Note: the PDK is modified. The flow below ran on IHP SG13G2 with a modified .lib file, in which the cells' delays, pin capacitances and power were randomly rescaled. The results are therefore not those of the original IHP SG13G2. The other PDK files (.lef, .gds, wire RC) are unchanged.

**config.mk**
```make
export PLATFORM = ihp-sg13g2
export DESIGN_NAME = morse_tx_sequencer_flat
export DESIGN_NICKNAME = d
export VERILOG_FILES = /design/src/rtl/morse_tx_sequencer_if.sv /design/src/rtl/morse_tx_sequencer.sv /design/src/flat_wrapper.sv
export SDC_FILE = /design/constraint.sdc
export NUM_CORES = 1
export LEC_CHECK = 0
export BUFFER_PORTS_ARGS = -buffer_cell sg13g2_buf_2
export CORE_ASPECT_RATIO = 0.75
export CORE_MARGIN = 20
export CORE_UTILIZATION = 61
export CTS_CLUSTER_DIAMETER = 100
export DETAILED_ROUTE_END_ITERATION = 8
export GPL_TIMING_DRIVEN = 0
export LIB_FILES = /design/modified/sg13g2_stdcell_typ_1p20V_25C.lib
export PLACE_DENSITY = 0.82
export SLEW_MARGIN = 25
export SYNTH_ARGS = -nofsm -noshare
export SYNTH_HDL_FRONTEND = slang
export SYNTH_SLANG_ARGS = --single-unit
```
**constraint.sdc**
```tcl
create_clock -name CLOCK_50 -period 2.48 [get_ports CLOCK_50]
set_input_delay 0.124 -clock CLOCK_50 [delete_from_list [all_inputs] [get_ports CLOCK_50]]
set_output_delay 0.124 -clock CLOCK_50 [all_outputs]
set_load 0.02 [all_outputs]
```
**src/rtl/morse_tx_sequencer_if.sv**
```systemverilog
// Handshake bundle between the SW/KEY front end and the Morse sequencer.
// The master drives the start pulse and the latched pattern. The slave returns the LED and status.
interface morse_tx_sequencer_if;
    logic       start;
    logic [3:0] letter;
    logic [2:0] length;
    logic       led;
    logic       busy;
    logic       done;

    modport master (
        output start, letter, length,
        input  led, busy, done
    );

    modport slave (
        input  start, letter, length,
        output led, busy, done
    );
endinterface

```
**src/rtl/morse_tx_sequencer.sv**
```systemverilog
// Morse transmit sequencer.
// Plays a latched letter pattern (bit 0 first, 1 = dash, 0 = dot) on one LED.
// Every element, including the last one, is followed by an off gap.
// A single-cycle done pulse marks the end of the letter.
//
// state  | meaning
// -------+-----------------------------------------------------------
// S_IDLE | waiting for start; led off, busy low
// S_ON   | LED on for the current element, cyc counting down
// S_GAP  | LED off after an element, cyc counting down
// S_DONE | one-cycle done pulse, then back to S_IDLE
module morse_tx_sequencer #(
    parameter int HALF_SEC_COUNT = 25000000,
    parameter int DOT_UNITS      = 1,
    parameter int DASH_UNITS     = 3,
    parameter int GAP_UNITS      = 1
) (
    input  logic                 CLOCK_50,
    input  logic                 reset,
    morse_tx_sequencer_if.slave  bus
);

    localparam int DOT_TICKS  = DOT_UNITS  * HALF_SEC_COUNT;
    localparam int DASH_TICKS = DASH_UNITS * HALF_SEC_COUNT;
    localparam int GAP_TICKS  = GAP_UNITS  * HALF_SEC_COUNT;
    localparam int MAX_DG     = (DASH_TICKS > GAP_TICKS) ? DASH_TICKS : GAP_TICKS;
    localparam int CYC_MAX    = (MAX_DG > DOT_TICKS) ? MAX_DG : DOT_TICKS;
    localparam int CYC_W      = (CYC_MAX > 1) ? $clog2(CYC_MAX) : 1;

    // The counter is loaded with duration-1 so that a phase lasts exactly "duration" cycles.
    localparam logic [CYC_W-1:0] DOT_LOAD  = CYC_W'(DOT_TICKS - 1);
    localparam logic [CYC_W-1:0] DASH_LOAD = CYC_W'(DASH_TICKS - 1);
    localparam logic [CYC_W-1:0] GAP_LOAD  = CYC_W'(GAP_TICKS - 1);

    typedef enum logic [1:0] {
        S_IDLE = 2'd0,
        S_ON   = 2'd1,
        S_GAP  = 2'd2,
        S_DONE = 2'd3
    } state_t;

    state_t           state_q, state_d;
    logic [3:0]       sr_q, sr_d;
    logic [2:0]       rem_q, rem_d;
    logic [CYC_W-1:0] cyc_q, cyc_d;
    logic             led_q, led_d;
    logic             busy_q, busy_d;
    logic             done_q, done_d;

    function automatic logic [CYC_W-1:0] on_load(input logic is_dash);
        return is_dash ? DASH_LOAD : DOT_LOAD;
    endfunction

    // Next-state, datapath and output decode; outputs are decoded from the next state so they leave as flops.
    always_comb begin
        state_d = state_q;
        sr_d    = sr_q;
        rem_d   = rem_q;
        cyc_d   = cyc_q;
        case (state_q)
            S_IDLE: begin
                if (bus.start) begin
                    if (bus.length != 3'd0) begin
                        sr_d    = bus.letter;
                        rem_d   = (bus.length > 3'd4) ? 3'd4 : bus.length;
                        cyc_d   = on_load(bus.letter[0]);
                        state_d = S_ON;
                    end else begin
                        state_d = S_DONE;
                    end
                end
            end
            S_ON: begin
                if (cyc_q == '0) begin
                    state_d = S_GAP;
                    cyc_d   = GAP_LOAD;
                    sr_d    = {1'b0, sr_q[3:1]};
                    rem_d   = rem_q - 3'd1;
                end else begin
                    cyc_d = cyc_q - CYC_W'(1);
                end
            end
            S_GAP: begin
                if (cyc_q == '0) begin
                    if (rem_q != 3'd0) begin
                        state_d = S_ON;
                        cyc_d   = on_load(sr_q[0]);
                    end else begin
                        state_d = S_DONE;
                    end
                end else begin
                    cyc_d = cyc_q - CYC_W'(1);
                end
            end
            S_DONE: begin
                state_d = S_IDLE;
            end
            default: begin
                state_d = S_IDLE;
            end
        endcase
        led_d  = (state_d == S_ON);
        busy_d = (state_d != S_IDLE);
        done_d = (state_d == S_DONE);
    end

    // State, datapath and output registers; reset aborts any letter in flight without a done pulse.
    always_ff @(posedge CLOCK_50) begin
        if (reset) begin
            state_q <= S_IDLE;
            sr_q    <= '0;
            rem_q   <= '0;
            cyc_q   <= '0;
            led_q   <= 1'b0;
            busy_q  <= 1'b0;
            done_q  <= 1'b0;
        end else begin
            state_q <= state_d;
            sr_q    <= sr_d;
            rem_q   <= rem_d;
            cyc_q   <= cyc_d;
            led_q   <= led_d;
            busy_q  <= busy_d;
            done_q  <= done_d;
        end
    end

    assign bus.led  = led_q;
    assign bus.busy = busy_q;
    assign bus.done = done_q;

endmodule

```
**src/flat_wrapper.sv**
```systemverilog
// flat-port wrapper written by rule: the top's interface ports become plain ports
module morse_tx_sequencer_flat 
#(
    parameter int HALF_SEC_COUNT = 25000000,
    parameter int DOT_UNITS      = 1,
    parameter int DASH_UNITS     = 3,
    parameter int GAP_UNITS      = 1
)
  (CLOCK_50, reset, bus_start, bus_letter, bus_length, bus_led, bus_busy, bus_done);
  morse_tx_sequencer_if bus_i ();
  input  logic CLOCK_50;
  input  logic reset;
  input wire logic [$bits(bus_i.start)-1:0] bus_start;
  input wire logic [$bits(bus_i.letter)-1:0] bus_letter;
  input wire logic [$bits(bus_i.length)-1:0] bus_length;
  output wire logic [$bits(bus_i.led)-1:0] bus_led;
  output wire logic [$bits(bus_i.busy)-1:0] bus_busy;
  output wire logic [$bits(bus_i.done)-1:0] bus_done;
  assign bus_i.start = bus_start;
  assign bus_i.letter = bus_letter;
  assign bus_i.length = bus_length;
  assign bus_led = bus_i.led;
  assign bus_busy = bus_i.busy;
  assign bus_done = bus_i.done;
  morse_tx_sequencer #(.HALF_SEC_COUNT(HALF_SEC_COUNT), .DOT_UNITS(DOT_UNITS), .DASH_UNITS(DASH_UNITS), .GAP_UNITS(GAP_UNITS)) u_core (.CLOCK_50(CLOCK_50), .reset(reset), .bus(bus_i));
endmodule
```
**ihp-sg13g2_excerpts/config.mk**
```make
# Some lines of ihp-sg13g2/config.mk
# The design's config.mk overrides what is set with ?=.
export DONT_USE_CELLS += \
sg13g2_lgcp_1 \
sg13g2_sighold \
sg13g2_slgcp_1 \
sg13g2_dfrbp_2
export IO_PLACER_V ?= Metal2
export IO_PLACER_H ?= Metal3
export MIN_ROUTING_LAYER    ?= Metal2
export MAX_ROUTING_LAYER    ?= Metal5
```
**ihp-sg13g2_excerpts/tech.lef**
```lef
# Some lines of ihp-sg13g2/lef/sg13g2_tech.lef
LAYER Metal2
  TYPE ROUTING ;
  DIRECTION VERTICAL ;
  PITCH 0.48 ;
  WIDTH 0.20 ;
END Metal2
LAYER Metal3
  TYPE ROUTING ;
  DIRECTION HORIZONTAL ;
  PITCH 0.42 ;
  WIDTH 0.20 ;
END Metal3
LAYER Metal4
  TYPE ROUTING ;
  DIRECTION VERTICAL ;
  PITCH 0.48 ;
  WIDTH 0.20 ;
END Metal4
LAYER Metal5
  TYPE ROUTING ;
  DIRECTION HORIZONTAL ;
  PITCH 0.42 ;
  WIDTH 0.20 ;
END Metal5
# Some lines of ihp-sg13g2/lef/sg13g2_stdcell.lef
SITE CoreSite
  CLASS CORE ;
  SIZE 0.48 BY 3.78 ;
END CoreSite
```
**ihp-sg13g2_excerpts/setRC.tcl**
```tcl
# Some lines of ihp-sg13g2/setRC.tcl
# kohm/um and pF/um, for estimates until the routed wires are extracted.
set_layer_rc -layer Metal2 -resistance 2.53519E-03 -capacitance 1.69121E-04
set_layer_rc -layer Metal3 -resistance 1.54329E-03 -capacitance 1.82832E-04
set_layer_rc -layer Metal4 -resistance 6.31424E-04 -capacitance 1.66454E-04
set_layer_rc -layer Metal5 -resistance 6.84051E-04 -capacitance 8.57431E-05
set_wire_rc -signal -resistance 2.07259E-03 -capacitance 1.73072E-04
set_wire_rc -clock -resistance 2.48603E-03 -capacitance 1.44812E-04
```
**ihp-sg13g2_excerpts/modified/cells.lib**
```liberty
/* modified .lib: these are not the original PDK's values */
/* Excerpt of the modified library that the flow read. Cells: for some kinds of gate, the type with
   the most instances after synthesis (run 1). Some cells of the worst setup path after layout (run
   1) are included. Delay tables are given for some arcs of that path, cut to the rows and columns
   near its slews and loads. The other tables are samples, cut to their first index points. Other
   cells, attributes and tables are omitted. */
/* /design/modified/sg13g2_stdcell_typ_1p20V_25C.lib (modified) */
library (sg13g2_stdcell_typ_1p20V_25C) {
  delay_model : table_lookup;
  capacitive_load_unit (1,pf);
  leakage_power_unit : "1pW";
  time_unit : "1ns";
  voltage_unit : "1V";
  nom_voltage : 1.2;
  power_lut_template (POWER_7x7ds1) {
    variable_1 : input_transition_time;
    variable_2 : total_output_net_capacitance;
  }
  lu_table_template (TIMING_DELAY_7x7ds1) {
    variable_1 : input_net_transition;
    variable_2 : total_output_net_capacitance;
  }
  power_lut_template (passive_POWER_7x1ds1) {
    variable_1 : input_transition_time;
  }
  cell (sg13g2_a21oi_1) {
    area : 9.072;
    cell_leakage_power : 265.587;
    pin (Y) {
      direction : "output";
      function : "!((A1*A2)+B1)";
      timing () {
        related_pin : "A1";
        timing_sense : negative_unate;
        timing_type : combinational;
        cell_rise (TIMING_DELAY_7x7ds1) {
          index_1 ("0.0186, 0.0966, 0.174");
          index_2 ("0.001, 0.0234");
          values ( \
            "0.0797473, 0.303795", \
            "0.123501, 0.358975", \
            "0.147452, 0.405368" \
          );
        }
      }
    }
    pin (A1) {
      direction : "input";
      capacitance : 0.0022303;
      rise_capacitance : 0.00220958;
      fall_capacitance : 0.00225102;
    }
    pin (A2) {
      direction : "input";
      capacitance : 0.00225662;
      rise_capacitance : 0.00229091;
      fall_capacitance : 0.00222234;
    }
    pin (B1) {
      direction : "input";
      capacitance : 0.00212993;
      rise_capacitance : 0.00218211;
      fall_capacitance : 0.00207776;
    }
  }
  cell (sg13g2_and2_1) {
    area : 9.072;
    cell_leakage_power : 342.649;
    pin (X) {
      direction : "output";
      function : "(A*B)";
    }
    pin (A) {
      direction : "input";
      capacitance : 0.00239001;
      rise_capacitance : 0.00239171;
      fall_capacitance : 0.0023883;
    }
    pin (B) {
      direction : "input";
      capacitance : 0.00238395;
      rise_capacitance : 0.00243413;
      fall_capacitance : 0.00233378;
    }
  }
  cell (sg13g2_and4_1) {
    area : 14.5152;
    pin (X) {
      direction : "output";
      function : "(A*B*C*D)";
      timing () {
        related_pin : "A";
        timing_sense : positive_unate;
        timing_type : combinational;
        cell_fall (TIMING_DELAY_7x7ds1) {
          index_1 ("0.0186, 0.0966, 0.174");
          index_2 ("0.001, 0.0234, 0.039");
          values ( \
            "0.0730771, 0.138614, 0.178677", \
            "0.114176, 0.181207, 0.221447", \
            "0.140323, 0.209521, 0.250011" \
          );
        }
      }
    }
    pin (A) {
      direction : "input";
      capacitance : 0.00222758;
      rise_capacitance : 0.00221502;
      fall_capacitance : 0.00224015;
    }
    pin (B) {
      direction : "input";
      capacitance : 0.00234604;
      rise_capacitance : 0.00237844;
      fall_capacitance : 0.00231363;
    }
    pin (C) {
      direction : "input";
      capacitance : 0.00234172;
      rise_capacitance : 0.00238287;
      fall_capacitance : 0.00230057;
    }
    pin (D) {
      direction : "input";
      capacitance : 0.0023492;
      rise_capacitance : 0.00239923;
      fall_capacitance : 0.00229916;
    }
  }
  cell (sg13g2_buf_1) {
    area : 7.2576;
    cell_leakage_power : 216.221;
    pin (X) {
      direction : "output";
      function : "A";
    }
    pin (A) {
      direction : "input";
      capacitance : 0.00210495;
      rise_capacitance : 0.00213224;
      fall_capacitance : 0.00207767;
    }
  }
  cell (sg13g2_buf_2) {
    area : 9.072;
    pin (X) {
      direction : "output";
      function : "A";
      timing () {
        related_pin : "A";
        timing_sense : positive_unate;
        timing_type : combinational;
        cell_fall (TIMING_DELAY_7x7ds1) {
          index_1 ("0.0186, 0.0966");
          index_2 ("0.001, 0.0468");
          values ( \
            "0.0940135, 0.188755", \
            "0.149886, 0.246629" \
          );
        }
      }
    }
    pin (A) {
      direction : "input";
      capacitance : 0.00243591;
      rise_capacitance : 0.00247659;
      fall_capacitance : 0.00239523;
    }
  }
  cell (sg13g2_dfrbpq_1) {
    area : 48.9888;
    cell_leakage_power : 1174.19;
    pin (Q) {
      direction : "output";
      function : "IQ";
      timing () {
        related_pin : "CLK";
        timing_sense : non_unate;
        timing_type : rising_edge;
        cell_rise (TIMING_DELAY_7x7ds1) {
          index_1 ("0.0186, 0.0966, 0.174");
          index_2 ("0.001, 0.0234, 0.039");
          values ( \
            "0.196953, 0.279161, 0.333739", \
            "0.244293, 0.327225, 0.381949", \
            "0.276636, 0.359415, 0.414125" \
          );
        }
      }
    }
    pin (CLK) {
      direction : "input";
      capacitance : 0.0026035;
      rise_capacitance : 0.00279119;
      fall_capacitance : 0.00238453;
      internal_power () {
        rise_power (passive_POWER_7x1ds1) {
          index_1 ("0.0186, 0.0966");
          values ( \
            "0.0106049, 0.0102341" \
          );
        }
      }
    }
    pin (D) {
      direction : "input";
      capacitance : 0.00133444;
      rise_capacitance : 0.00132496;
      fall_capacitance : 0.00134394;
    }
    pin (RESET_B) {
      direction : "input";
      capacitance : 0.00478146;
      rise_capacitance : 0.00479079;
      fall_capacitance : 0.00477368;
    }
    ff (IQ,IQN) {
      clear : "RESET_B'";
      clocked_on : "CLK";
      next_state : "D";
    }
  }
  cell (sg13g2_inv_1) {
    area : 5.4432;
    cell_leakage_power : 96.3949;
    pin (Y) {
      direction : "output";
      function : "!(A)";
      timing () {
        related_pin : "A";
        timing_sense : negative_unate;
        timing_type : combinational;
        cell_rise (TIMING_DELAY_7x7ds1) {
          index_1 ("0.0186, 0.0966, 0.174");
          index_2 ("0.001, 0.0234");
          values ( \
            "0.0341374, 0.140929", \
            "0.0661234, 0.211449", \
            "0.0821024, 0.26731" \
          );
        }
      }
    }
    pin (A) {
      direction : "input";
      capacitance : 0.00212191;
      rise_capacitance : 0.00216021;
      fall_capacitance : 0.00208363;
    }
  }
  cell (sg13g2_mux2_1) {
    area : 18.144;
    cell_leakage_power : 465.581;
    pin (X) {
      direction : "output";
      function : "(!S*A0)+(S*A1)";
      timing () {
        related_pin : "A0";
        timing_sense : positive_unate;
        timing_type : combinational;
        cell_rise (TIMING_DELAY_7x7ds1) {
          index_1 ("0.0186, 0.0966, 0.174");
          index_2 ("0.001, 0.0234, 0.039");
          values ( \
            "0.143083, 0.270982, 0.351376", \
            "0.207401, 0.335903, 0.416471", \
            "0.251169, 0.381288, 0.462116" \
          );
        }
      }
    }
    pin (A0) {
      direction : "input";
      capacitance : 0.00197419;
      rise_capacitance : 0.00200434;
      fall_capacitance : 0.00194404;
    }
    pin (A1) {
      direction : "input";
      capacitance : 0.00204807;
      rise_capacitance : 0.0020781;
      fall_capacitance : 0.00201805;
    }
    pin (S) {
      direction : "input";
      capacitance : 0.00358572;
      rise_capacitance : 0.00361858;
      fall_capacitance : 0.00355286;
    }
  }
  cell (sg13g2_nand2_1) {
    area : 7.2576;
    cell_leakage_power : 153.554;
    pin (Y) {
      direction : "output";
      function : "!(A*B)";
      timing () {
        related_pin : "B";
        timing_sense : negative_unate;
        timing_type : combinational;
        cell_fall (TIMING_DELAY_7x7ds1) {
          index_1 ("0.0186, 0.0966");
          index_2 ("0.001, 0.0234, 0.039");
          values ( \
            "0.0431249, 0.157655, 0.235987", \
            "0.0734241, 0.203024, 0.282319" \
          );
        }
      }
    }
    pin (A) {
      direction : "input";
      capacitance : 0.00225103;
      rise_capacitance : 0.00228356;
      fall_capacitance : 0.00221849;
    }
    pin (B) {
      direction : "input";
      capacitance : 0.00232293;
      rise_capacitance : 0.0024149;
      fall_capacitance : 0.00223096;
    }
  }
  cell (sg13g2_nor2_1) {
    area : 7.2576;
    cell_leakage_power : 211.455;
    pin (Y) {
      direction : "output";
      function : "!(A+B)";
      internal_power () {
        related_pin : "B";
        rise_power (POWER_7x7ds1) {
          index_1 ("0.0186, 0.0966");
          index_2 ("0.001, 0.0234, 0.039");
          values ( \
            "0.00287702, 0.00341514, 0.00341837", \
            "0.00276958, 0.0030889, 0.00313465" \
          );
        }
      }
    }
    pin (A) {
      direction : "input";
      capacitance : 0.00206766;
      rise_capacitance : 0.00204828;
      fall_capacitance : 0.00208704;
    }
    pin (B) {
      direction : "input";
      capacitance : 0.00198496;
      rise_capacitance : 0.00203508;
      fall_capacitance : 0.00193483;
    }
  }
  cell (sg13g2_nor3_2) {
    area : 16.3296;
    pin (Y) {
      direction : "output";
      function : "!(A+B+C)";
      timing () {
        related_pin : "B";
        timing_sense : negative_unate;
        timing_type : combinational;
        cell_fall (TIMING_DELAY_7x7ds1) {
          index_1 ("0.0966, 0.174, 0.3294");
          index_2 ("0.001, 0.0468");
          values ( \
            "0.0556631, 0.132204", \
            "0.0715014, 0.169781", \
            "0.092603, 0.226557" \
          );
        }
      }
    }
    pin (A) {
      direction : "input";
      capacitance : 0.00391659;
      rise_capacitance : 0.00387186;
      fall_capacitance : 0.00396132;
    }
    pin (B) {
      direction : "input";
      capacitance : 0.00391122;
      rise_capacitance : 0.0039101;
      fall_capacitance : 0.00391234;
    }
    pin (C) {
      direction : "input";
      capacitance : 0.00378886;
      rise_capacitance : 0.00390534;
      fall_capacitance : 0.00367237;
    }
  }
  cell (sg13g2_o21ai_1) {
    area : 9.072;
    cell_leakage_power : 255.813;
    pin (Y) {
      direction : "output";
      function : "!((A1+A2)*B1)";
      timing () {
        related_pin : "A1";
        timing_sense : negative_unate;
        timing_type : combinational;
        cell_rise (TIMING_DELAY_7x7ds1) {
          index_1 ("0.0186, 0.0966, 0.174, 0.3294");
          index_2 ("0.001, 0.0234");
          values ( \
            "0.110957, 0.371221", \
            "0.158278, 0.425013", \
            "0.189047, 0.47105", \
            "0.232699, 0.555305" \
          );
        }
      }
      internal_power () {
        related_pin : "B1";
        rise_power (POWER_7x7ds1) {
          index_1 ("0.0186, 0.0966, 0.174");
          index_2 ("0.001, 0.0234");
          values ( \
            "0.00163983, 0.00213711", \
            "0.00149133, 0.00190857", \
            "0.0016349, 0.0017685" \
          );
        }
      }
    }
    pin (A1) {
      direction : "input";
      capacitance : 0.00330412;
      rise_capacitance : 0.0033949;
      fall_capacitance : 0.00321334;
    }
    pin (A2) {
      direction : "input";
      capacitance : 0.00327379;
      rise_capacitance : 0.00345699;
      fall_capacitance : 0.00309059;
    }
    pin (B1) {
      direction : "input";
      capacitance : 0.00314544;
      rise_capacitance : 0.00323363;
      fall_capacitance : 0.00305725;
    }
  }
  cell (sg13g2_or2_1) {
    area : 9.072;
    cell_leakage_power : 216.003;
    pin (X) {
      direction : "output";
      function : "(A+B)";
      timing () {
        related_pin : "A";
        timing_sense : positive_unate;
        timing_type : combinational;
        cell_rise (TIMING_DELAY_7x7ds1) {
          index_1 ("0.0186, 0.0966");
          index_2 ("0.001, 0.0234, 0.039");
          values ( \
            "0.0958234, 0.20798, 0.281816", \
            "0.159002, 0.272048, 0.345974" \
          );
        }
      }
    }
    pin (A) {
      direction : "input";
      capacitance : 0.00219719;
      rise_capacitance : 0.00218878;
      fall_capacitance : 0.00220559;
    }
    pin (B) {
      direction : "input";
      capacitance : 0.00204444;
      rise_capacitance : 0.00209057;
      fall_capacitance : 0.00199829;
    }
  }
  cell (sg13g2_tiehi) {
    area : 7.2576;
    cell_leakage_power : 116.713;
    pin (L_HI) {
      direction : "output";
      function : "1";
    }
  }
}
```
(results with the modified .lib)
# The excerpt's cells in the synthesized netlist (run 1)
[synth_cell_usage]
columns = ["cell_type", "count", "area_um2"]
rows = [
  ["dfrbpq_1", 39, 1910.6],
  ["nor2_1", 39, 283.0],
  ["o21ai_1", 36, 326.6],
  ["a21oi_1", 26, 235.9],
  ["nand2_1", 22, 159.7],
  ["inv_1", 14, 76.2],
  ["and2_1", 9, 81.6],
  ["buf_1", 8, 58.1],
  ["or2_1", 6, 54.4],
  ["mux2_1", 4, 72.6],
  ["buf_2", 3, 27.2],
  ["and4_1", 2, 29.0],
  ["tiehi", 1, 7.3],
  ["other types (17)", 93, 1035.8],
  ["all cells", 302, 4358.0],
]

# Worst setup path after layout (run 1), arc by arc
# With extracted wires. A load is pins plus wire; the timer also models wire resistance, so a delay can differ from the table's value at that load.
[layout_launch]
path_kind = "register to register"
launch_clock_arrival_ns = 0.3876
[layout_arcs]
columns = ["cell_type", "pins", "edge_in_out", "wire_delay_in_ns", "input_transition_ns", "load_cap_pF", "cell_delay_ns", "out_arrival_ns"]
rows = [
  ["dfrbpq_1", "CLK -> Q", "rise -> rise", 0.0000, 0.0811, 0.0238, 0.3191, 0.7067],
  ["nor3_2", "B -> Y", "rise -> fall", 0.0001, 0.1293, 0.0150, 0.0886, 0.7954],
  ["and4_1", "A -> X", "fall -> fall", 0.0002, 0.0571, 0.0106, 0.1218, 0.9174],
  ["buf_2", "A -> X", "fall -> fall", 0.0001, 0.0523, 0.0149, 0.1470, 1.0646],
  ["buf_4", "A -> X", "fall -> fall", 0.0002, 0.0547, 0.0368, 0.1612, 1.2260],
  ["and3_1", "A -> X", "fall -> fall", 0.0003, 0.0650, 0.0123, 0.1267, 1.3530],
  ["o21ai_1", "A1 -> Y", "fall -> rise", 0.0002, 0.0573, 0.0152, 0.3010, 1.6542],
  ["buf_4", "A -> X", "rise -> rise", 0.0002, 0.3070, 0.0105, 0.2899, 1.9442],
  ["buf_4", "A -> X", "rise -> rise", 0.0001, 0.0640, 0.0469, 0.2043, 2.1486],
  ["nand2_1", "B -> Y", "rise -> fall", 0.0006, 0.0960, 0.0201, 0.1834, 2.3327],
  ["o21ai_1", "A1 -> Y", "fall -> rise", 0.0001, 0.2148, 0.0049, 0.2510, 2.5838],
]
[layout_path_end]
t_arrival_ns = 2.5838
t_required_ns = 2.6539
slack_ns = 0.0700

(results with the modified .lib)
==> results of run 1 <==
sequential cells by signal (all words and copies together) (netlist names):
| register | count |
|---|---|
| u_core.state_q | 2 |
| u_core.bus.led | 1 |
| u_core.bus.done | 1 |
| u_core.rem_q | 3 |
| u_core.bus.busy | 1 |
| u_core.cyc_q | 27 |
| u_core.sr_q | 4 |
repair_timing:
| item | CTS | global route |
|---|---|---|
| resized for setup | 12 | 14 |
| pin swaps | 4 | 12 |
| hold endpoints to repair | 0 | 0 |
| setup buffers | 7 | 7 |
| setup endpoints to repair | 29 | 30 |
| cloned | 0 | 0 |
logic make-up (layout without fill, tap and decap cells):
| logic type | after synthesis | after routing | synth area share [%] |
|---|---|---|---|
| simple gates | 143 | 143 | 29.0 |
| compound gates | 86 | 86 | 20.1 |
| flops | 39 | 39 | 43.8 |
| buf+inv | 29 | 76 | 5.25 |
| mux | 4 | 4 | 1.67 |
| other cells | 1 | 39 | 0.167 |
worst reg2reg max path, stage delays in order (launching register included):
cell and delay, ns:
dfrbpq_1 0.32, nor3_2 0.09, and4_1 0.12, buf_2 0.15, buf_4 0.16, and3_1 0.13, o21ai_1 0.30, buf_4 0.29
buf_4 0.20, nand2_1 0.18, o21ai_1 0.25
layout by cell type (no fill, tap or decap), types with 5 or more instances in the layout:
cell type and instances:
buf_1 24, nor2_1 38, nor3_1 20, nand3_1 8, tiehi 39, and3_1 5, inv_1 14, and2_1 9
buf_8 5, o21ai_1 36, a22oi_1 6, nor2b_1 8, nand2b_1 6, buf_4 14, or2_1 6, a21oi_1 26
nand2_1 22, dfrbpq_1 38, a221oi_1 9, a21o_1 8, buf_2 19
area by class of cell:
class,instances,area [um2],area share (%)
buffer,14,160,3.07
inverter,14,76.2,1.47
multi-input combinational,233,2260,43.4
sequential,39,1910,36.8
clock buffer,10,140,2.69
timing repair buffer,38,368,7.09
tie,39,283,5.45
metal layers:
layer	up-vias	part of all wire, %	GRT usage (%)
Metal2	1135	47	20.6
Metal4	8	6.5	0.187
Metal1	1233	-	-
Metal3	127	46	13.8
Metal5	-	0.38	0
power by group:
group	switching (uW)	internal (uW)
Sequential	36.5	908
Combinational	237	201
Clock	136	168
Total	409	1280
path summary, 6_finish.rpt:
kind | slack [ns] | to | from
worst max-delay path | 0.07 | u_core.cyc_q[18] | u_core.cyc_q[8]
worst min-delay path | 0.04 | u_core.sr_q[3] | bus_letter[3]
worst max register to register | 0.07 | u_core.cyc_q[18] | u_core.cyc_q[8]
worst min register to register | 0.37 | u_core.sr_q[2] | u_core.sr_q[2]
metrics by stage:
step                utilization (%)  area (um2)  instances  total power (uW)  setup TNS, ns
detailed placement             72.9        4830        364              1320          -7.55
finish                         78.4        5200        387              1690              0
floorplan                         -        4630        340              1210              0
global placement               71.5        4740        352              1300              0
CTS                            76.7        5080        381              1640              0
global route                   78.4        5200        387              1750       -0.00342
==> impl_metrics.toml, run 1 <==
[clocking]
clk_latency_ns = 0.39
cts_sinks = 39
cts_buffer_depth = 2
cts-root-buf = "buf_4"
cts_tree = "done"
clk_pin_slew_worst_paths_ns = 0.08
numCtsBuffers = 9
cts_hold_buf = 0
h-tree-depth = 3

[pwr]
vdd_drop_max_mv = 4.18
power_density_mw_per_mm2 = 324
leakagePower_uw = 0.245

[detailed_routing]
drtIter0Drc = 206
vias = 2503
wl_metal4_um = 605
metal2_length_um = 4380
route.detailed.drc = 0
vias_per_cell = 6.47
dr_wl_metal3_um = 4350
wire_per_inst_um = 24.2
drt-total-wl_um = 9370
ant_nets = 0
drt-pass1-iter-count = 4

[worst_setup_path]
crit_fanout = 8
crit_top_cell = "buf_4"
crit_type = "flip-flop to flip-flop"
cp.arrival_ns = 2.58
cp.required_ns = 2.65
cp.buffers_inverters = 4
reg2regPathDepth = 10
crit_path_top_delay_cell = "dfrbpq_1"
cp_top_family = "buffers and inverters"
cp.depth = 10
startpoint_type = "flip-flop"
crit_chain = "nor3_2 -> and4_1 -> buf_2 -> buf_4 -> and3_1 -> o21ai_1 -> buf_4 -> buf_4 -> nand2_1 -> o21ai_1"
end_kind = "flip-flop"
max_stage_delay_ns = 0.32

[job]
maxCapViolCount = 0

[global_routing]
grt_use_total_pct = 8.40
overflow = 0
grt_pass1_wl_um = 14800
grt_max_degree = 9
grt_pass1_vias = 2462
grt_antenna_before_repair = 0

[sta]
skew_ns = 0.0220
drv_fanout = 0
final-setup-viol-count = 0
fmax_mhz = 415
period_share_pct = 97.2
slew_viol_final = 0
worst_slew_pin_slew_ns = 0.350
holdWs_ns = 0.0391
post-route-min-period_ns = 2.41
slew_headroom_pct = 86.0
final-hold-violation-count = 0
finalWorstSetupSlack_ns = 0.0701

[worst_hold_path]
min_path_type = "input pin to flip-flop"
hold_depth = 3

[synth]
synthTopCellsByCount = "39 x dfrbpq_1, 39 x nor2_1, 36 x o21ai_1"
ys.flop_type = "dfrbpq_1"
netlist.area_leader.share_pct = 43.8
yosys.cell_types.count = 30
synth.avg_cell_area_um2 = 14.4
netlist_area_mm2 = 0.00436
ys.warnings.count = 1
synth_top_cell_by_area = "dfrbpq_1"
ys_top_cells_by_area = "dfrbpq_1 44%, o21ai_1 7.5%, nor2_1 6.5%"
ys_ff_latch = 39
syn_inst = 302
ys_seq_area_share_pct = 43.8

[die]
die_h_um = 113
die_x_um = 138
io_pins = 13
taps = 0
fp.coreArea_mm2 = 0.00663
rows = 18
die_area_mm2 = 0.0156
start_util_pct = 65.7

[cells_and_area]
n_antenna_cell = 0
drive_gt1_share_pct = 12.1
nets = 398
syn_to_final_growth_pct = 19.2
fillers = 295

[place]
routabilityCongestion = 0.503
port-buffer-count = 12
place_ws_ns = -0.520
dp_hpwl_um = 6690

[run_status]
outcome = "finished clean"
Note: power is estimated with default switching activity, not from simulation.
==> inputs of run 2 (changes only) <==
- CORE_ASPECT_RATIO: 0.75 -> unset
(results with the modified .lib)
==> run 2 against run 1 <==
Register-to-register slack barely moved; cell area up 0.73%; sequential share of layout area is essentially flat; critical path depth fell by 2; count of clock-buffer cells in the layout did not move; non-clock buffer count is 3 higher; clock skew fell by 0.013 ns; routed wire length fell by 5.0%; maximum frequency grew 0.52%; total power is 0.26% lower; utilization grew 0.12 points.
==> impl_metrics.toml, run 2 (synthesis gave the netlist of run 1 again) <==
[run_status]
outcome = "finished clean"

[die]
taps = 0
die_area_mm2 = 0.0155
die_h_um = 125
rows = 21
die_x_um = 125
fp.coreArea_mm2 = 0.00667
io_pins = 13
start_util_pct = 65.4

[global_routing]
grt_antenna_before_repair = 0
grt_max_degree = 9
grt_pass1_wl_um = 14100
grt_use_total_pct = 8.03
overflow = 0
grt_pass1_vias = 2354

[sta]
worst_slew_pin_slew_ns = 0.398
fin_tns_setup_ns = 0
fmax_mhz = 417
drv_fanout = 0
finalWorstSetupSlack_ns = 0.0826
slew_headroom_pct = 84.1
skew_ns = 0.00926
slew_viol_final = 0
period_share_pct = 96.7
post-route-min-period_ns = 2.40
holdWs_ns = 0.0399
final-setup-viol-count = 0
final-hold-violation-count = 0

[cells_and_area]
ff_latch_area_mm2 = 0.00193
fillers = 303
drive_gt1_share_pct = 13.6
max_flop_register = "u_core.cyc_q"
largest_reg_flops = 27
multi_input_area_mm2 = 0.00226
mostFrequentLayoutCells = "39 x nor2_1, 39 x tiehi, 36 x o21ai_1"
n_antenna_cell = 0
reg_top3 = "u_core.cyc_q (27), u_core.sr_q (4), u_core.rem_q (3)"
syn_to_final_growth_pct = 20.1
nets = 401

[worst_setup_path]
reg2reg_setup_slack_ns = 0.08
end_kind = "flip-flop"
crit_fanout = 8
crit_type = "flip-flop to flip-flop"
cp_top_family = "simple AND/OR/NAND/NOR gates"
cp.buffers_inverters = 3
max_stage_delay_ns = 0.45
cp.required_ns = 2.62
crit_path_top_delay_cell = "or4_1"
startpoint_type = "flip-flop"
cp.arrival_ns = 2.54
crit_chain = "or4_1 -> nor4_2 -> and3_1 -> buf_2 -> buf_4 -> a21oi_2 -> buf_8 -> a221oi_1"

[detailed_routing]
vias_per_cell = 6.23
wl_metal4_um = 894
drt-pass1-iter-count = 4
drt-total-wl_um = 8910
wire_per_inst_um = 22.8
route.detailed.drc = 0
ant_nets = 0
metal2_length_um = 4510
dr_wl_metal3_um = 3440
vias = 2428
drtIter0Drc = 161

[clocking]
cts_hold_buf = 0
cts-root-buf = "buf_4"
numCtsBuffers = 9
cts_sinks = 39
cts_tree = "done"
h-tree-depth = 3
clk_latency_ns = 0.37
clk_pin_slew_worst_paths_ns = 0.07
cts_buffer_depth = 2

[pwr]
switching_share_pct = 23.4
intPower_uw = 1290
vdd_drop_max_mv = 2.62
power_frac_seq_pct = 56.4
p_switching_uw = 393
leakagePower_uw = 0.247
power_density_mw_per_mm2 = 321
power_frac_clock_pct = 17.6
power.share.combinational_pct = 26.0

[place]
port-buffer-count = 12
place_ws_ns = -0.498
dp_hpwl_um = 6670
routabilityCongestion = 0.488

[worst_hold_path]
min_path_type = "input pin to flip-flop"

[job]
maxCapViolCount = 0
## run 2: cell count changes in the layout (fill, tap and decap cells not counted)
cell	before	now
nand2b_1	6	5
dfrbpq_1	38	30
buf_4	14	12
dfrbpq_2	1	9
nor2_1	38	39
nor2_2	1	0
buf_8	5	6
nand2b_2	1	2
buf_1	24	29
buf_2	19	18
## run 2: per-stage QoR
stage / util [%] / std cells / cell area (um2) / total power, uW
4_1_cts: 76.3 / 384 / 5090 / 1640
6_report: 78.5 / 390 / 5230 / 1680
3_5_place_dp: 72.4 / 364 / 4830 / 1320
5_1_grt: 78.5 / 390 / 5230 / 1760
2_1_floorplan: - / 340 / 4630 / 1210
3_3_place_gp: 71.1 / 352 / 4740 / 1290
## run 2: cell type report
class                           count  share of cell area [%]
Multi-Input combinational cell    233                    43.2
Tie cell                           39                    5.41
Inverter                           14                    1.46
Sequential cell                    39                    36.8
Timing Repair Buffer               41                    7.59
Buffer                             14                    2.91
Clock buffer                       10                    2.67
## run 2: worst register-to-register path: cells and delay by family (launching register included)
kind	cells	stage delay [ns]
compound gates	2	0.45
buf+inv	3	0.56
flops	1	0.25
simple gates	3	0.91
## run 2: power by group through the flow
stage                     clock network [uW]  registers, uW  logic (uW)
after global routing                     330            953         479
final                                    296            948         438
after floorplan                            0            946         260
after global placement                     0            951         343
after CTS                                308            939         396
after detailed placement                   0            954         366
## run 2: routing by layer
metal | vias up | share of wire, % | global-route usage [%]
Metal5 | - | 0.72 | 0
Metal4 | 6 | 10 | 0.512
Metal3 | 128 | 39 | 11.5
Metal2 | 1055 | 51 | 21.4
Metal1 | 1239 | - | -
## run 2: worst paths after layout
check                    from              end  cells past startpoint
min             bus_letter[3]   u_core.sr_q[3]                      3
max          u_core.cyc_q[20]  u_core.cyc_q[1]                      8
min reg2reg    u_core.sr_q[1]   u_core.sr_q[1]                      2
max reg2reg  u_core.cyc_q[20]  u_core.cyc_q[1]                      8
## run 2: what timing repair did
action | CTS | global route
setup buffers | 10 | 8
resized for setup | 10 | 23
pin swaps | 5 | 11
endpoints found under the setup margin | 30 | 28
==> inputs of run 3 (changes only) <==
- CORE_UTILIZATION: 61 -> 55
- PLACE_DENSITY: 0.82 -> unset
- PLACE_DENSITY_LB_ADDON: unset -> 0.2
- SETUP_SLACK_MARGIN: unset -> 0.15
- clock period: 2.48 -> 1.9 ns (I/O delays scaled with it)
(results with the modified .lib)
==> run 3 against run 2 <==
The run now ends with negative setup slack unresolved; maximum frequency fell by 1.4%; worst setup slack got worse by 0.61 ns; sequential power is 30% higher; non-clock buffer count rose by 19; critical endpoint is now u_core.cyc_q[7]; cell count up 4.9%; worst hold slack got worse by 0.017 ns; clock skew increased by 0.0024 ns; clock power up 33%; cell area rose by 8.8%; sequential share of layout area fell by 3.2 points.
==> impl_metrics.toml, run 3 (synthesis gave the netlist of run 1 again) <==
[sta]
fin_tns_setup_ns = -16.06
slew_viol_final = 0
skew_ns = 0.0117
period_share_pct = 128
post-route-min-period_ns = 2.43
final-setup-viol-count = 38
slew_headroom_pct = 84.5
fmax_mhz = 411
finalWorstSetupSlack_ns = -0.532
worst_slew_pin_slew_ns = 0.390
drv_fanout = 0
rsz0062_at_grt = "true"
final-hold-violation-count = 0

[die]
start_util_pct = 59.0
rows = 22
die_area_mm2 = 0.0166
io_pins = 13
die_x_um = 129
die_h_um = 129
taps = 0
fp.coreArea_mm2 = 0.00738

[clocking]
cts_tree = "done"
cts-root-buf = "buf_4"
cts_buffer_depth = 2
h-tree-depth = 3
cts_sinks = 39
numCtsBuffers = 9
clk_pin_slew_worst_paths_ns = 0.07
clk_latency_ns = 0.37

[place]
dp_hpwl_um = 6450
port-buffer-count = 12
routabilityCongestion = 0.453

[worst_setup_path]
crit_type = "flip-flop to flip-flop"
r2r_start = "u_core.cyc_q[20]"
end_kind = "flip-flop"
startpoint = "u_core.cyc_q[20]"
cp.arrival_ns = 2.61
crit_fanout = 8
startpoint_type = "flip-flop"
reg2reg_setup_slack_ns = -0.53
cp.required_ns = 2.08

[detailed_routing]
drtIter0Drc = 182
vias = 2633
wire_per_inst_um = 23.7
drt-pass1-iter-count = 5
route.detailed.drc = 0
ant_nets = 0
drt-total-wl_um = 9690
vias_per_cell = 6.44

[global_routing]
grt_pass1_wl_um = 15200
grt_max_degree = 9
grt_antenna_before_repair = 0
overflow = 0
grt_use_total_pct = 8.14
grt_pass1_vias = 2555

[cells_and_area]
reg_top3 = "u_core.cyc_q (27), u_core.sr_q (4), u_core.rem_q (3)"
max_flop_register = "u_core.cyc_q"
mostFrequentLayoutCells = "39 x tiehi, 37 x dfrbpq_1, 36 x buf_1, 36 x nor2_1, 36 x o21ai_1"
n_antenna_cell = 0
final_common_cell = "tiehi"
syn_to_final_growth_pct = 30.7
nets = 420
final_core_util_pct = 77.1
drive_gt1_share_pct = 19.3
fillers = 303
multi_input_area_mm2 = 0.00236
ff_latch_area_mm2 = 0.00191
largest_reg_flops = 27

[worst_hold_path]
min_path_type = "input pin to flip-flop"
holdCritStartpoint = "bus_letter[3]"

[pwr]
vdd_drop_max_mv = 4.19
power_density_mw_per_mm2 = 413
leakagePower_uw = 0.305

[run_status]
outcome = "finished, violations left"
violations = "negative setup slack"

[job]
maxCapViolCount = 0
-- run 3: cell count changes in the layout (fill, tap and decap cells not counted), sizes merged --
cell | before | now
buf | 65 | 84
-- run 3: timing repair --
item / 4_1_cts / 5_1_grt
setup endpoints to repair: 38 / 38
hold buffers: 0 / 0
setup buffers: 23 / 12
resized for setup: 46 / 14
pin swaps: 23 / 19
-- run 3: layout make-up --
type | count | share of cell area (%)
Tie cell | 39 | 4.97
Buffer | 15 | 3.47
Clock buffer | 10 | 2.45
Multi-Input combinational cell | 233 | 41.5
Sequential cell | 39 | 33.6
Inverter | 14 | 1.34
Timing Repair Buffer | 59 | 12.6
-- run 3: report_power, final --
group          switching [uW]  internal [uW]
Clock                     175            219
Combinational             343            383
Sequential               44.5           1190
-- run 3: critical path, cell delays in order, from the launching register on --
cell and delay, ns:
dfrbpq_2 0.25, or4_1 0.40, nor4_2 0.26, nand3_1 0.21, buf_8 0.19, a22oi_1 0.16, buf_4 0.24, buf_8 0.14
buf_16 0.12, o21ai_1 0.16, o21ai_1 0.12
-- run 3: path summary, 6_finish.rpt --
check        cells past startpoint         endpoint
max                             10  u_core.cyc_q[7]
min reg2reg                      2   u_core.sr_q[2]
max reg2reg                     10  u_core.cyc_q[7]
min                              3   u_core.sr_q[3]
-- run 3: routing by layer --
layer   share of wire [%]  global-route usage, %  vias up  wire [um]
Metal1                  -                      -     1283          -
Metal3                 41                   12.4      158       4010
Metal2                 50                   21.0     1188       4840
Metal5               0.39                      0        -         38
Metal4                8.3                  0.201        4        800
-- run 3: per-stage QoR --
step                      std cells  setup WS [ns]  cell area (um2)  hold slack [ns]  power, uW
final                           409         -0.532             5700           0.0233       2350
after global routing            409         -0.666             5700           0.0190       2450
after CTS                       397         -0.391             5540           0.0140       2270
after detailed placement        364         -0.972             4890            0.343       1730
after global placement          352         -0.490             4810            0.337       1700
after floorplan                 340        -0.0879             4700            0.274       1590
